<file path="config.mk">
export PLATFORM = ihp-sg13g2
export DESIGN_NAME = trap_sequencer
export DESIGN_NICKNAME = d
export VERILOG_FILES = /design/src/rtl/trap_sequencer.sv
export SDC_FILE = /design/constraint.sdc
export NUM_CORES = 1
export LEC_CHECK = 0
export BUFFER_PORTS_ARGS = -buffer_cell sg13g2_buf_2
export CELL_PAD_IN_SITES_DETAIL_PLACEMENT = 2
export CELL_PAD_IN_SITES_GLOBAL_PLACEMENT = 2
export CORE_ASPECT_RATIO = 0.8
export CORE_MARGIN = 20
export CORE_UTILIZATION = 24
export DETAILED_ROUTE_END_ITERATION = 8
export MAX_ROUTING_LAYER = Metal4
export PLACE_DENSITY = 0.78
export SYNTH_ARGS = -nofsm -noshare
export SYNTH_HDL_FRONTEND = slang
export SYNTH_SLANG_ARGS = --single-unit
</file>
<file path="constraint.sdc">
create_clock -name clk_i -period 1.21 [get_ports clk_i]
set_input_delay 0.1815 -clock clk_i [delete_from_list [all_inputs] [get_ports clk_i]]
set_output_delay 0.1815 -clock clk_i [all_outputs]
set_load 0.02 [all_outputs]
</file>
<file path="src/rtl/trap_sequencer.sv">
// -----------------------------------------------------------------------------
// trap_sequencer
//
// M-mode trap/return sequencer that sits between the pipeline and the CSR file
// of an M-only hart.
//   - In IDLE it arbitrates between a synchronous exception, a pending and
//     enabled interrupt, and an mret. Exceptions win over interrupts, and
//     interrupts win over mret.
//   - It drains the pipeline (FLUSH). It then issues ordered single-cycle CSR
//     writes: mepc, mcause, mtval and mstatus for a trap, or mstatus alone for
//     an mret.
//   - It finishes with a one-cycle fetch redirect, to the trap vector for a
//     trap or to mepc for an mret.
//
// Optional feature (compile-time macro TRAP_VECTORED_EN):
//   When the macro is defined, an interrupt taken with mtvec mode 2'b01 jumps
//   to base + 4*code. All other cases (exceptions, mode 2'b00, modes 2'b1x)
//   jump to base. When the macro is undefined, mtvec[1:0] is ignored and every
//   trap jumps to base.
//
// Ports:
//   clk_i            clock
//   rst_i            synchronous, active-high reset
//   exc_valid_i      exception pulse from commit (sampled only when idle)
//   exc_cause_i      exception mcause code (interrupt bit = 0)
//   exc_pc_i         pc of the faulting instruction
//   exc_tval_i       mtval value for the exception
//   mret_valid_i     mret committing (sampled only when idle)
//   irq_pc_i         pc of the next instruction to commit (mepc for interrupts)
//   mip_i, mie_i     current mip / mie
//   mstatus_i        current mstatus
//   mtvec_i, mepc_i  current mtvec / mepc
//   flush_ready_i    pipeline reports drained
//   busy_o           sequence in progress; the pipeline must not commit
//   flush_o          kill younger instructions
//   csr_we_o         CSR write strobe
//   csr_waddr_o      CSR write address
//   csr_wdata_o      CSR write data
//   redirect_valid_o one-cycle fetch redirect
//   redirect_pc_o    redirect target
// -----------------------------------------------------------------------------
module trap_sequencer #(
    parameter int Xlen = 64
) (
    input  logic            clk_i,
    input  logic            rst_i,
    input  logic            exc_valid_i,
    input  logic [Xlen-1:0] exc_cause_i,
    input  logic [Xlen-1:0] exc_pc_i,
    input  logic [Xlen-1:0] exc_tval_i,
    input  logic            mret_valid_i,
    input  logic [Xlen-1:0] irq_pc_i,
    input  logic [Xlen-1:0] mip_i,
    input  logic [Xlen-1:0] mie_i,
    input  logic [Xlen-1:0] mstatus_i,
    input  logic [Xlen-1:0] mtvec_i,
    input  logic [Xlen-1:0] mepc_i,
    input  logic            flush_ready_i,
    output logic            busy_o,
    output logic            flush_o,
    output logic            csr_we_o,
    output logic [11:0]     csr_waddr_o,
    output logic [Xlen-1:0] csr_wdata_o,
    output logic            redirect_valid_o,
    output logic [Xlen-1:0] redirect_pc_o
);

    // CSR addresses
    localparam logic [11:0] CSR_MSTATUS = 12'h300;
    localparam logic [11:0] CSR_MEPC    = 12'h341;
    localparam logic [11:0] CSR_MCAUSE  = 12'h342;
    localparam logic [11:0] CSR_MTVAL   = 12'h343;

    // mstatus field positions
    localparam int MS_MIE  = 3;
    localparam int MS_MPIE = 7;
    localparam int MS_MPP  = 11;  // two bits: [12:11]

    // Interrupt codes, highest priority at index 0:
    // MEI > MSI > MTI > SEI > SSI > STI > LCOFI
    localparam int NUM_IRQ = 7;
    localparam logic [NUM_IRQ-1:0][3:0] IRQ_CODES =
        {4'd13, 4'd5, 4'd1, 4'd9, 4'd7, 4'd3, 4'd11};

    typedef enum logic [2:0] {
        IDLE,
        FLUSH,
        W_EPC,
        W_CAUSE,
        W_TVAL,
        W_STATUS,
        REDIRECT
    } state_e;

    state_e            state_reg,  state_next;
    logic              mret_reg,   mret_next;   // 1: mret sequence, 0: trap
    logic [Xlen-1:0]   cause_reg,  cause_next;
    logic [Xlen-1:1]   pc_reg,     pc_next;     // mepc is always halfword aligned
    logic [Xlen-1:0]   tval_reg,   tval_next;

    // -------------------------------------------------------------------------
    // Interrupt selection
    // -------------------------------------------------------------------------
    logic [Xlen-1:0]    irq_pend;
    logic [NUM_IRQ-1:0] prio_pend;
    logic [3:0]         irq_code;
    logic               irq_take;

    assign irq_pend = mip_i & mie_i;

    // Only the standard M-visible interrupt lines are arbitrated. An
    // unrecognised pending bit has no defined cause code, so it cannot start
    // a trap.
    generate
        for (genvar gi = 0; gi < NUM_IRQ; gi++) begin : g_prio
            assign prio_pend[gi] = irq_pend[IRQ_CODES[gi]];
        end
    endgenerate

    // Walk from the lowest priority to the highest so that the last hit wins.
    always_comb begin
        irq_code = '0;
        for (int i = NUM_IRQ - 1; i >= 0; i--) begin
            if (prio_pend[i]) begin
                irq_code = IRQ_CODES[i];
            end
        end
    end

    assign irq_take = mstatus_i[MS_MIE] & (|prio_pend);

    // -------------------------------------------------------------------------
    // State register
    // -------------------------------------------------------------------------
    always_ff @(posedge clk_i) begin
        if (rst_i) begin
            state_reg <= IDLE;
            mret_reg  <= 1'b0;
            cause_reg <= '0;
            pc_reg    <= '0;
            tval_reg  <= '0;
        end else begin
            state_reg <= state_next;
            mret_reg  <= mret_next;
            cause_reg <= cause_next;
            pc_reg    <= pc_next;
            tval_reg  <= tval_next;
        end
    end

    // -------------------------------------------------------------------------
    // Next state and request latching
    // -------------------------------------------------------------------------
    always_comb begin
        state_next = state_reg;
        mret_next  = mret_reg;
        cause_next = cause_reg;
        pc_next    = pc_reg;
        tval_next  = tval_reg;

        unique case (state_reg)
            IDLE: begin
                if (exc_valid_i) begin
                    // A simultaneous mret is dropped: the exception belongs to
                    // an older or the same instruction.
                    state_next = FLUSH;
                    mret_next  = 1'b0;
                    cause_next = exc_cause_i;
                    pc_next    = exc_pc_i[Xlen-1:1];
                    tval_next  = exc_tval_i;
                end else if (irq_take) begin
                    state_next = FLUSH;
                    mret_next  = 1'b0;
                    cause_next = {1'b1, {(Xlen-5){1'b0}}, irq_code};
                    pc_next    = irq_pc_i[Xlen-1:1];
                    tval_next  = '0;
                end else if (mret_valid_i) begin
                    state_next = FLUSH;
                    mret_next  = 1'b1;
                    cause_next = '0;
                    pc_next    = '0;
                    tval_next  = '0;
                end
            end
            FLUSH: begin
                if (flush_ready_i) begin
                    state_next = mret_reg ? W_STATUS : W_EPC;
                end
            end
            W_EPC:    state_next = W_CAUSE;
            W_CAUSE:  state_next = W_TVAL;
            W_TVAL:   state_next = W_STATUS;
            W_STATUS: state_next = REDIRECT;
            REDIRECT: state_next = IDLE;
            default:  state_next = IDLE;
        endcase
    end

    // -------------------------------------------------------------------------
    // mstatus update and redirect target
    // -------------------------------------------------------------------------
    logic [Xlen-1:0] mstatus_new;
    logic [Xlen-1:0] trap_base;
    logic [Xlen-1:0] trap_target;

    always_comb begin
        mstatus_new = mstatus_i;
        if (mret_reg) begin
            mstatus_new[MS_MIE]  = mstatus_i[MS_MPIE];
            mstatus_new[MS_MPIE] = 1'b1;
        end else begin
            mstatus_new[MS_MPIE] = mstatus_i[MS_MIE];
            mstatus_new[MS_MIE]  = 1'b0;
        end
        // This hart has only M-mode, so the previous privilege is always M.
        mstatus_new[MS_MPP +: 2] = 2'b11;
    end

    assign trap_base = {mtvec_i[Xlen-1:2], 2'b00};

`ifdef TRAP_VECTORED_EN
    always_comb begin
        trap_target = trap_base;
        if (cause_reg[Xlen-1] && (mtvec_i[1:0] == 2'b01)) begin
            trap_target = trap_base + {cause_reg[Xlen-3:0], 2'b00};
        end
    end
`else
    assign trap_target = trap_base;
`endif

    // Inputs that are only partly used by design. Folding them into one sink
    // keeps that visible in a single place.
    logic unused_inputs;
`ifdef TRAP_VECTORED_EN
    assign unused_inputs = ^{mip_i, mie_i};
`else
    assign unused_inputs = ^{mip_i, mie_i, mtvec_i[1:0]};
`endif

    // -------------------------------------------------------------------------
    // Outputs, decoded from the current state
    // -------------------------------------------------------------------------
    always_comb begin
        busy_o           = (state_reg != IDLE);
        flush_o          = (state_reg == FLUSH);
        csr_we_o         = 1'b0;
        csr_waddr_o      = '0;
        csr_wdata_o      = '0;
        redirect_valid_o = 1'b0;
        redirect_pc_o    = '0;

        unique case (state_reg)
            W_EPC: begin
                csr_we_o    = 1'b1;
                csr_waddr_o = CSR_MEPC;
                csr_wdata_o = {pc_reg, 1'b0};
            end
            W_CAUSE: begin
                csr_we_o    = 1'b1;
                csr_waddr_o = CSR_MCAUSE;
                csr_wdata_o = cause_reg;
            end
            W_TVAL: begin
                csr_we_o    = 1'b1;
                csr_waddr_o = CSR_MTVAL;
                csr_wdata_o = tval_reg;
            end
            W_STATUS: begin
                csr_we_o    = 1'b1;
                csr_waddr_o = CSR_MSTATUS;
                csr_wdata_o = mstatus_new;
            end
            REDIRECT: begin
                redirect_valid_o = 1'b1;
                // For mret, mepc is read live so that it reflects the CSR file.
                redirect_pc_o    = mret_reg ? mepc_i : trap_target;
            end
            default: ;
        endcase
    end

endmodule

</file>
; Word level (Yosys, flattened, before mapping)
; Index checks and enable logic that the tools add are counted.
; W data, S select, Z words.
[classes]
eq_ne = 8
bitwise_logic = 2
n_reduce_logical = 7
muxes = 32
[ops]
columns = operator, count
row1 = $mux W64, 7
row2 = $pmux W64 S4, 1
row3 = $mux W63, 3
row4 = $pmux W10 S4, 1
row5 = $mux W4, 7
row6 = $pmux W3 S6, 1
row7 = $mux W3, 5
row8 = $and A14 B14 Y14, 1
row9 = $eq A3 B3 Y1 const B, 3
row10 = $mux W1, 7
row11 = $reduce_or A7 Y1, 1
row12 = $eq A3 B2 Y1 const B, 2
row13 = $reduce_bool A3 Y1, 2
row14 = $ne A4 B4 Y1 const B, 1
row15 = $reduce_and A2 Y1, 2
row16 = $reduce_or A4 Y1, 1
row17 = $eq A3 B1 Y1 const B, 1
row18 = $logic_not A3 Y1, 1
row19 = $ne A2 B2 Y1 const B, 1
row20 = $and A1 B1 Y1, 1
[totals]
regBits = 195

; Longest topological paths before layout
; Gate-level depths: netlist (run 1).
[logic_depth]
ltp_word = 10
depth_mapped = 9
depth_no_buf = 5

; Worst setup path after synthesis (run 1)
; No wires, ideal clock.
[synth_timing]
path_kind = input-to-reg
startpoint = in mie_i[7]
endpoint = reg cause_reg[2]
path_slack_ps = 17
cell_stages = 9
n_path_buf = 4
arrival_ps = 1063
setup_ps = 130
required_time_ps = 1080
path_cell_list = a22oi_1 > and4_1 > buf_1 > a21o_1 > buf_2 > buf_8 > buf_2 > a221oi_1 > nor3_1
[synth_via]
elab_chain_len = 6
word_cells_on_any_way = 10
classes_between = mux (5) / bitwise (2) / reduce/logical (3)
[synth_rtl]
columns = element, line
row1 = "start, declared", 54  ; input logic [Xlen-1:0] mie_i,
row2 = $and A14 B14 Y14 (*), 109  ; assign irq_pend = mip_i & mie_i;
row3 = $mux W4 (3 in series), 124  ; if (prio_pend[i]) begin
row4 = $mux W64, 171  ; end else if (irq_take) begin
row5 = $mux W64, 163  ; if (exc_valid_i) begin
row6 = "end signal, assigned", 145  ; cause_reg <= cause_next;
row7 = "end, declared", 97  ; logic [Xlen-1:0] cause_reg, cause_next;
; Mark *: on every way between the ends. The rest lies on a longest branch, timed or not.
; A chain may end at the register's enable or synchronous reset.

; Final worst setup path (run 1)
[layout_timing]
startpoint = reg state_reg[2]
endpoint = out csr_wdata_o[7]
[layout_via]
elab_chain_len = 2
word_cells_on_any_way = 5
classes_between = eq/ne (4) / mux (1)
[layout_rtl]
columns = element, line
row1 = "start, declared", 95  ; state_e state_reg, state_next;
row2 = "start signal, assigned", 143  ; state_reg <= state_next;
row3 = $eq A3 B3 Y1 / $eq A3 B2 Y1 (equally long branches), 253  ; unique case (state_reg)
row4 = $pmux W64 S4 (*), 253
row5 = "end, declared", 63  ; output logic [Xlen-1:0] csr_wdata_o,
; Marks and branches as above.

==> results.md, run 1 <==
* Post-place setup slack at -671 ps
* Failing checks: max-fanout violations, negative setup slack
* Clk Latency, worst-skew pair at about 310 ps
* Synthesis Warnings at 1
* First-pass GRT wire length at roughly 130 mm
* Ys flop type: dfrbpq_1
* Worst Path Required at around 1000 ps
* PortBufs at 597
* CP Max Fanout at 8
* Max cap viols at 0
* Tcrit/Tclk final at 134%
* Well tap count at 0
* # IOs at roughly 730
* Pre-Repair DR Iteration Count at 4
* Antenna violations before repair at 0
* H-tree levels at 5
* Post-DRT Antenna Nets at 0
* DRC at 0
* Fin. Hold Viols at 0
* CTS Root Cell: buf_16
* Design area at ~36000 um2
* Final WS setup at -412 ps
* Leakage power total at between 3000 and 4000 nW
* FF-to-FF Start: state_reg[1]
* RD Place Congestion at roughly 0.79
* Vias in the first global route at between 10000 and 15000
* Final min period at between 1500 and 2000 ps
* Die Ht at 296 um
* Slew margin rel. at 87.8%
* Register area at roughly 9600 um2
* Hold Path Class: in2reg
* Area post-placement at approximately 29000 um2
* Via count at approximately 13000
* Max-fanout violation count at 1
* CP Data Arrival Time at between 1000 and 1500 ps
* CP Class: reg2out
* FMAX at 617 MHz
* Flops & latches, synth at between 150 and 200
* HPWL Detailed at just under 80 mm
* Distinct cells, synth at 29
* Fillers at ~5200
* Netlist Area Pre-Place at 19700 um2
* Nets at around 2900
* CP startpoint: state_reg[2]
* CTS tree: done
* Global route total overflow at 0
* Inst Count DP at 2168
* Row cnt at 67
* WL per Instance at between 40 and 50 um
* Status: finished, violations left
* PwrDens at about 740 nW/um2
* Routed vias/inst at approximately 5.8
* CTS Buf Count at between 40 and 50
* Beginning of the worst hold path: exc_cause_i[7]
* CP Capture Type: primary output
* Sequential fraction of the synthesis area at between 40% and 50%
* ANT cells at 0
* RSZ-0062 raised after global routing: true
* Area grow syn2layout at 81.1%
* Max Root-Sink Buffers at 3
* Max VDD drop at between 10 and 15 mV
* Die width at around 360 um
* Clk_skew at ~21 ps
* Die Footprint at ~110000 um2
* Slew Limit Fails at 0
* Crit start category: flop
* Most common cell after layout, fill and taps aside: buf_2
* Mean Syn Cell Area at 16.0 um2
* Final setup fails at ~330
* Layout Cells excl Fill at between 2000 and 2500
* Total routed wirelength at roughly 99 mm
* Worst-Margin Slew at between 300 and 400 ps
* Initial Utilization at about a quarter
* Initial DRC count at ~770
* GRT Total Usage at about 15%
* Hold WS at between 100 and 150 ps
* Share of layout cells above drive strength 1 at between 40% and 50%
* Sum of negative setup slack at -67780 ps
* Core Area at 81000 um2
* CTS clk-pin slew, worst paths at about 20 ps
* Synthesized instance count at around 1200
* Most frequent cells in the layout: buf_2 (544), tiehi (195), dfrbpq_1 (192), and2_1 (181), buf_8 (169)
* Largest net degree at the start of global routing at 17
* Area of the multi-input gates at roughly 9200 um2
* # clock sinks at just under 200
==> routing by layer <==
layer,global-route usage (%),vias to the layer above,wire length [um]
Metal2,26.4,6597,52700
Metal4,0.127,0,2060
Metal1,-,6439,-
Metal5,-,-,0
Metal3,18.6,211,44100
==> layout make-up <==
class                           count  share of cell area (%)
Sequential cell                   195                    26.8
Multi-Input combinational cell    898                    25.9
Tie cell                          202                    4.12
Clock inverter                      3                  0.0458
Inverter                            5                   0.107
Timing Repair Buffer              922                    36.7
Clock buffer                       49                    6.24
==> where the power goes <==
part           total (W)  internal [W]  switching (W)
combinational    0.00718       0.00379        0.00339
sequential        0.0108        0.0103       0.000494
clock            0.00836       0.00588        0.00248
==> critical path: stages, from the launching register on <==
cell and delay [ps]:
dfrbpq_2 190, buf_8 80, nand2b_2 150, nor2_2 120
buf_8 110, buf_16 80, buf_8 70, nand2_1 90
nand3_1 90, buf_2 140
==> timing repair <==
action | in CTS | in global routing
pin swaps | 84 | 218
hold buffers | 0 | 0
gates resized for setup | 135 | 310
endpoints found under the hold margin | 0 | 0
setup buffers | 22 | 44
setup endpoints to repair | 325 | 326
==> per-stage QoR <==
step / util (%) / total power (W)
floorplan: - / 0.0132
global placement: 35.3 / 0.0158
detailed placement: 35.4 / 0.0161
CTS: 39.8 / 0.0250
global route: 44.0 / 0.0272
finish: 44.0 / 0.0263
==> cell families after synthesis <==
kind of cell    synth area share, %
mux                          0.0922
simple gates                   21.0
compound gates                 23.8
buf+inv                        6.40
flops                          48.6
other cells                  0.0738
==> cell usage after synthesis, drive strengths merged (2+ instances only) <==
library cell  instances  share of area [%]
nor2                141                5.2
nor2b                 3               0.14
a221oi               66                4.9
nand2b                7               0.32
buf                 130                6.3
and2                190                8.8
nand2                71                2.6
a21oi                77                3.6
inv                   5               0.14
or2                   3               0.14
a21o                125                8.1
nand4                 3               0.17
and3                  2               0.13
a22oi               126                6.9
nor3                 69                3.2
o21ai                 8               0.37
nand3                 4               0.18
dfrbpq              195                 49
==> worst paths after layout <==
check / endpoint / slack [ps] / cells past startpoint
max: csr_wdata_o[7] / -410 / 9
min: cause_reg[7] / 110 / 3
max reg2reg: cause_reg[63] / -310 / 15
min reg2reg: cause_reg[57] / 310 / 1
No activity file was read; power rests on OpenSTA's default activity.
==> run 2: changes to the inputs <==
--- a/config.mk
+++ b/config.mk
@@ -5,7 +5,7 @@
 export SDC_FILE = /design/constraint.sdc
 export NUM_CORES = 1
 export LEC_CHECK = 0
-export BUFFER_PORTS_ARGS = -buffer_cell sg13g2_buf_2
+export BUFFER_PORTS_ARGS = -buffer_cell sg13g2_buf_1
 export CELL_PAD_IN_SITES_DETAIL_PLACEMENT = 2
 export CELL_PAD_IN_SITES_GLOBAL_PLACEMENT = 2
 export CORE_ASPECT_RATIO = 0.8
==> run 2 against run 1 <==
Compared with the run above:
- the run still ends with max-fanout violations, negative setup slack unresolved
- wire length down 2.6%
- clock power barely moved
- final area decreased by 7.0%
- register-to-register slack better by 50 ps
- via count is 1.3% lower
- non-clock buffer count decreased by 12
- global-route usage increased by 0.26 points
- maximum frequency increased by 4.2%
- utilization down 3.1 points
- critical path type unchanged
==> results.md, run 2 (synthesis gave the netlist of run 1 again) <==
* Max-fanout violation count at 1 (unchanged)
* Share of layout cells above drive strength 1 at 20.2% (-22 points)
* DRC at 0 (unchanged)
* Max VDD drop at 26.4 mV (+85%)
* R2R Path End: tval_reg[53]
* Inst Count DP at 2173 (+0.23%)
* CTS clk-pin slew, worst paths at 20 ps (about the same)
* CP Class: reg2out
* Fin. Hold Viols at 0 (unchanged)
* Leakage power total at 3240 nW (+1.9%)
* Cells on Worst Hold Path at 3 (unchanged)
* Worst Path Required at 1030 ps (about the same)
* Design area at 33100 um2 (-7.0%)
* Vias in the first global route at 14500 (+1.2%)
* Hold Path End: tval_reg[3]
* R2R Setup Slk at -260 ps (+50 ps)
* Max cap viols at 0 (unchanged)
* Fillers at 5436 (+4.2%)
* Area post-placement at 27800 um2 (-2.9%)
* Sum of negative setup slack at -68300 ps (-526 ps)
* Largest net degree at the start of global routing at 17 (unchanged)
* RD Place Congestion at 0.795 (+0.48%)
* Total routed wirelength at 96.3 mm (-2.6%)
* RSZ-0062 raised after global routing: true
* Crit path largest cell delay at 210 ps (+20 ps)
* Global route total overflow at 0 (unchanged)
* Status: finished, violations left
* Most frequent cells in the layout: buf_1 (577), tiehi (195), dfrbpq_1 (192), and2_1 (185), buf_2 (143)
* Beginning of the worst hold path: exc_tval_i[3]
* Well tap count at 0 (unchanged)
* WL Metal4 at 1.57 mm (-24%)
* Antenna violations before repair at 0 (unchanged)
* CTS Buf Count at 49 (unchanged)
* CTS tree: done
* Layout Cells excl Fill at 2262 (-0.53%)
* PortBufs at 597 (unchanged)
* Die Ht at 296 um (unchanged)
* Row cnt at 67 (unchanged)
* PwrDens at 780 nW/um2 (+5.5%)
* Initial DRC count at 770 (+0.39%)
* CP Capture Type: primary output
* Via count at 13100 (-1.3%)
* Critical Path, Cell by Cell: buf_2 -> nand2_1 -> nand2b_2 -> buf_4 -> buf_4 -> buf_1 -> nor2_1 -> buf_2
* Metal2 Routed Length at 51.3 mm (-2.6%)
* Tcrit/Tclk final at 129% (-5.4 points)
* Initial Utilization at 24.3% (unchanged)
* H-tree levels at 5 (unchanged)
* Core Area at 81000 um2 (unchanged)
* Final WS setup at -346 ps (+65.9 ps)
* Worst-Margin Slew at 262 ps (-44.7 ps)
* Nets at 2842 (-0.42%)
* Die Footprint at 107000 um2 (unchanged)
* Max Root-Sink Buffers at 3 (unchanged)
* First-pass GRT wire length at 132 mm (+1.6%)
* FF-to-FF Start: state_reg[1]
* Slew Limit Fails at 0 (unchanged)
* Reg2Reg Depth at 12 (-3)
* HPWL Detailed at 79.7 mm (+0.23%)
* # clock sinks at 195 (unchanged)
* Failing checks: max-fanout violations, negative setup slack
* Post-DRT Antenna Nets at 0 (unchanged)
* Routed vias/inst at 5.78 (-0.77%)
* Slowest CP cell: dfrbpq_2
* Area grow syn2layout at 68.4%
* # IOs at 725 (unchanged)
* Clk_skew at 18.0 ps (-2.72 ps)
* Final min period at 1560 ps (-65.9 ps)
* Pre-Repair DR Iteration Count at 5 (+1)
* Slew margin rel. at 89.6% (+1.8 points)
* Clk Latency, worst-skew pair at 300 ps (about the same)
* GRT Total Usage at 15.6% (+0.26 points)
* FMAX at 643 MHz (+4.2%)
* Crit start category: flop
* Die width at 360 um (unchanged)
* Post-place setup slack at -631 ps (+39.6 ps)
* Metal3 WL at 43.4 mm (-1.5%)
* CTS Root Cell: buf_16
* CP Max Fanout at 8 (unchanged)
* WL per Instance at 42.6 um (-2.1%)
* Most common cell after layout, fill and taps aside: buf_1
* ANT cells at 0 (unchanged)
* Final setup fails at 322 (-1.2%)
* Hold Path Class: in2reg
* CP Data Arrival Time at 1370 ps (-70 ps)
## run 2: cell types whose count changed in the layout (fill, tap and decap cells not counted), moves of 8 or more
cell | before | now
nor2_2 | 66 | 14
buf_2 | 544 | 143
nor3_1 | 66 | 58
nor3_2 | 3 | 11
buf_1 | 134 | 577
buf_4 | 7 | 19
buf_8 | 169 | 125
nor2_1 | 75 | 127
buf_16 | 117 | 92
## run 2: layout make-up
type,count,area (um2),area share (%)
Clock inverter,3,16.3,0.0493
Sequential cell,195,9560,28.8
Tie cell,202,1470,4.42
Clock buffer,49,2220,6.71
Timing Repair Buffer,910,10700,32.3
Multi-Input combinational cell,898,9140,27.6
Inverter,5,29.0,0.0876
## run 2: worst max-delay path by stage
stage                 start                end  depth (start not counted)
3_5_place_dp       mip_i[5]       tval_reg[53]                         11
4_1_cts        state_reg[2]     csr_wdata_o[3]                          6
5_1_grt        state_reg[2]  redirect_pc_o[43]                          8
3_3_place_gp       mie_i[7]         pc_reg[28]                          9
2_1_floorplan      mie_i[7]       cause_reg[2]                          9
6_report       state_reg[2]  redirect_pc_o[43]                          8
## run 2: through the flow
stage               hold WS [ps]  utilization (%)  total power [W]
detailed placement           301             34.3           0.0160
finish                       103             40.9           0.0258
global placement             298             34.3           0.0157
CTS                         1.41             39.0           0.0248
global route                36.1             40.9           0.0267
floorplan                    285                -           0.0132
## run 2: repair_timing
item,in CTS,in global routing
hold buffers,3,0
endpoints found under the hold margin,3,0
resized for setup,255,156
pin swaps,62,114
endpoints found under the setup margin,319,328
setup buffers,23,22
## run 2: metal layers
layer   track usage [%]  up-vias  share of wire, %
Metal1                -     6408                 -
Metal2             27.1     6447                53
Metal3             18.7      221                45
Metal4           0.0158        0               1.6
Metal5                -        -                 0
## run 2: power by group
part           total [W]  switching, W  internal [W]
Sequential        0.0108      0.000529        0.0103
Combinational    0.00667       0.00324       0.00343
Clock            0.00836       0.00248       0.00588
## run 2: worst max-delay path: cells and delay by family (launching register included)
family        cells  cell delay (ps)
buf+inv           5              540
flops             1              210
simple gates      3              310
==> run 3: changes to the inputs <==
--- a/config.mk
+++ b/config.mk
@@ -10,10 +10,11 @@
 export CELL_PAD_IN_SITES_GLOBAL_PLACEMENT = 2
 export CORE_ASPECT_RATIO = 0.8
 export CORE_MARGIN = 20
-export CORE_UTILIZATION = 24
+export CORE_UTILIZATION = 27
 export DETAILED_ROUTE_END_ITERATION = 8
+export GPL_TIMING_DRIVEN = 0
 export MAX_ROUTING_LAYER = Metal4
-export PLACE_DENSITY = 0.78
+export PLACE_DENSITY = 0.83
 export SYNTH_ARGS = -nofsm -noshare
 export SYNTH_HDL_FRONTEND = slang
 export SYNTH_SLANG_ARGS = --single-unit
==> constraint.sdc (replaced) <==
create_clock -name clk_i -period 1.45 [get_ports clk_i]
set_input_delay 0.2175 -clock clk_i [delete_from_list [all_inputs] [get_ports clk_i]]
set_output_delay 0.2175 -clock clk_i [all_outputs]
set_load 0.02 [all_outputs]
==> run 3 against run 2 <==
Compared with the run above:
- setup slack better by 9.8 ps
- final area is 9.8% higher
- wire length is 21% higher
- sequential share of layout area is 2.6 points lower
- sequential power is 16% lower
- power is 8.8% lower
- largest power group unchanged
- first-iteration DRC count is 65% higher
- global-route usage is 3.3 points higher
- clock-buffer cell count stayed put
- the flow still finishes with violations (max-fanout violations, negative setup slack)
- cell count is 0.35% higher
- critical path type is now reg2reg
- hold slack better by 16 ps
- utilization is 9.7 points higher
==> results.md, run 3 (synthesis gave the netlist of run 1 again) <==
* Status: finished, violations left
* Failing checks: max-fanout violations, negative setup slack
* CTS Buf Count at 49 (unchanged)
* Hold_buf cts at 0 (-3)
* Final setup fails at 315 (-2.2%)
* CP Capture Type: flop
* Max cap viols at 0 (unchanged)
* GRT Total Usage at 18.9% (+3.3 points)
* Post-DRT Antenna Nets at 0 (unchanged)
* Routed vias/inst at 6.32 (+9.4%)
* Internal power at 0.0174 W (-11%)
* Die width at 342 um (-5.1%)
* CTS clk-pin slew, worst paths at 30 ps (about the same)
* Tcrit/Tclk final at 123%
* Die Ht at 281 um (-4.9%)
* Initial DRC count at 1272 (+65%)
* Hold WS at 120 ps (+16.5 ps)
* Nets at 2850 (+0.28%)
* Row cnt at 63 (-6.0%)
* Vias in the first global route at 14400 (-0.33%)
* Via count at 14400 (+9.8%)
* RD Place Congestion at 0.773 (-2.8%)
* # clock sinks at 195 (unchanged)
* HPWL Detailed at 83.2 mm (+4.4%)
* Worst-Margin Slew at 364 ps (+102 ps)
* Crit start category: flop
* PortBufs at 596 (-0.17%)
* PwrDens at 648 nW/um2 (-17%)
* Design area at 36400 um2 (+9.8%)
* Hold Path Class: in2reg
* Clock share of power at 30.4% (-1.9 points)
* Max VDD drop at 12.9 mV (-51%)
* Seq pwr share at 38.3% (-3.6 points)
* First-pass GRT wire length at 142 mm (+7.4%)
* Total routed wirelength at 117 mm (+21%)
* P_sw at 0.00614 W (-1.7%)
* Die Footprint at 96200 um2 (-9.8%)
* Antenna violations before repair at 0 (unchanged)
* Final WS setup at -336 ps (+9.79 ps)
* Core Area at 71800 um2 (-11%)
* Largest net degree at the start of global routing at 17 (unchanged)
* Area post-placement at 26200 um2 (-5.7%)
* R2R Setup Slk at -340 ps (-80 ps)
* Global route total overflow at 0 (unchanged)
* Max Root-Sink Buffers at 3 (unchanged)
* Share of layout cells above drive strength 1 at 23.0% (+2.8 points)
* Clk_skew at 30.3 ps (+12.3 ps)
* Well tap count at 0 (unchanged)
* CP Max Fanout at 8 (unchanged)
* Metal3 WL at 50.4 mm (+16%)
* RSZ-0062 raised after global routing: true
* Most frequent cells in the layout: buf_1 (571), tiehi (195), dfrbpq_1 (191), and2_1 (190), buf_16 (164)
* Most common cell after layout, fill and taps aside: buf_1
* DRC at 0 (unchanged)
* Metal2 Routed Length at 60.5 mm (+18%)
* Final min period at 1790 ps
* Slew Limit Fails at 0 (unchanged)
* Initial Utilization at 27.4% (+3.1 points)
* Max-fanout violation count at 1 (unchanged)
* CP Class: reg2reg
* Pre-Repair DR Iteration Count at 5 (unchanged)
* Leakage power total at 2590 nW (-20%)
* # IOs at 725 (unchanged)
* Fin. Hold Viols at 0 (unchanged)
* ANT cells at 0 (unchanged)
* WL per Instance at 51.4 um (+21%)
* Area grow syn2layout at 84.9%
* FMAX at around 560 MHz
* Worst Path Required at 1630 ps (+600 ps)
* Slew margin rel. at 85.5% (-4.1 points)
* WL Metal4 at 5.85 mm (+270%)
* CTS tree: done
* Clk Latency, worst-skew pair at 320 ps (+20 ps)
* CP Data Arrival Time at 1970 ps (+600 ps)
* H-tree levels at 5 (unchanged)
* CTS Root Cell: buf_16
* Fillers at 4406 (-19%)
* Switching Share at 26.1% (+1.9 points)
* Comb pwr share at 31.3% (+5.5 points)
## run 3: cell count changes in the layout (fill, tap and decap cells not counted), sizes merged
| cell | previous run | this run |
|---|---|---|
| buf | 956 | 967 |
| dlygate4sd3 | 3 | 0 |
## run 3: per-stage QoR
step	TNS, ps	instances	util (%)	worst slack (ps)	power (W)
after global placement	-73850	2026	35.5	-559	0.0125
after CTS	-29380	2233	45.2	-229	0.0216
after floorplan	0	1430	-	221	0.0110
after detailed placement	-186410	2131	36.5	-1020	0.0130
after global routing	-104530	2270	50.7	-430	0.0242
final	-57920	2270	50.7	-336	0.0236
## run 3: worst max-delay path, cell delays in order (launching register included)
cell and delay [ps]:
dfrbpq_2 190, buf_8 80, buf_8 70, nor3_2 120, buf_1 100, buf_2 90, and2_1 110, nor2b_2 150
buf_8 110, buf_16 70, buf_16 90, buf_4 110, buf_8 90, and2_1 120, a21o_1 130
## run 3: repair_timing
action                                  4_1_cts  5_1_grt
pin swaps                                   151      193
resized for setup                           549      382
setup buffers                                59       52
endpoints found under the setup margin      324      325
hold endpoints to repair                      0        0
## run 3: cell type report
class | count | area, um2 | share of cell area, %
Multi-Input combinational cell | 898 | 9330 | 25.7
Timing Repair Buffer | 804 | 10900 | 29.9
Sequential cell | 195 | 9560 | 26.3
Clock inverter | 3 | 16.3 | 0.0449
Clock buffer | 49 | 2220 | 6.11
Buffer | 114 | 2850 | 7.84
Inverter | 5 | 36.3 | 0.0998
Tie cell | 202 | 1470 | 4.03
## run 3: power groups by stage
stage	Combinational [W]	Clock [W]	Sequential, W
floorplan	0.00217	0	0.00883
global placement	0.00357	0	0.00894
detailed placement	0.00398	0	0.00898
CTS	0.00562	0.00700	0.00895
global route	0.00774	0.00736	0.00908
finish	0.00738	0.00715	0.00903
## run 3: layer usage
layer | up-vias | part of all wire [%] | GRT usage (%)
Metal1 | 6448 | - | -
Metal2 | 7296 | 52 | 32.5
Metal3 | 609 | 43 | 22.8
Metal4 | 0 | 5.0 | 0.381
Metal5 | - | 0 | -
## run 3: path summary, 6_finish.rpt
| check | from | to | depth (start not counted) |
|---|---|---|---|
| setup / recovery | state_reg[2] | cause_reg[13] | 14 |
| hold / removal | exc_tval_i[9] | tval_reg[9] | 3 |
| setup reg to reg | state_reg[2] | cause_reg[13] | 14 |
| hold reg to reg | tval_reg[2] | tval_reg[2] | 1 |
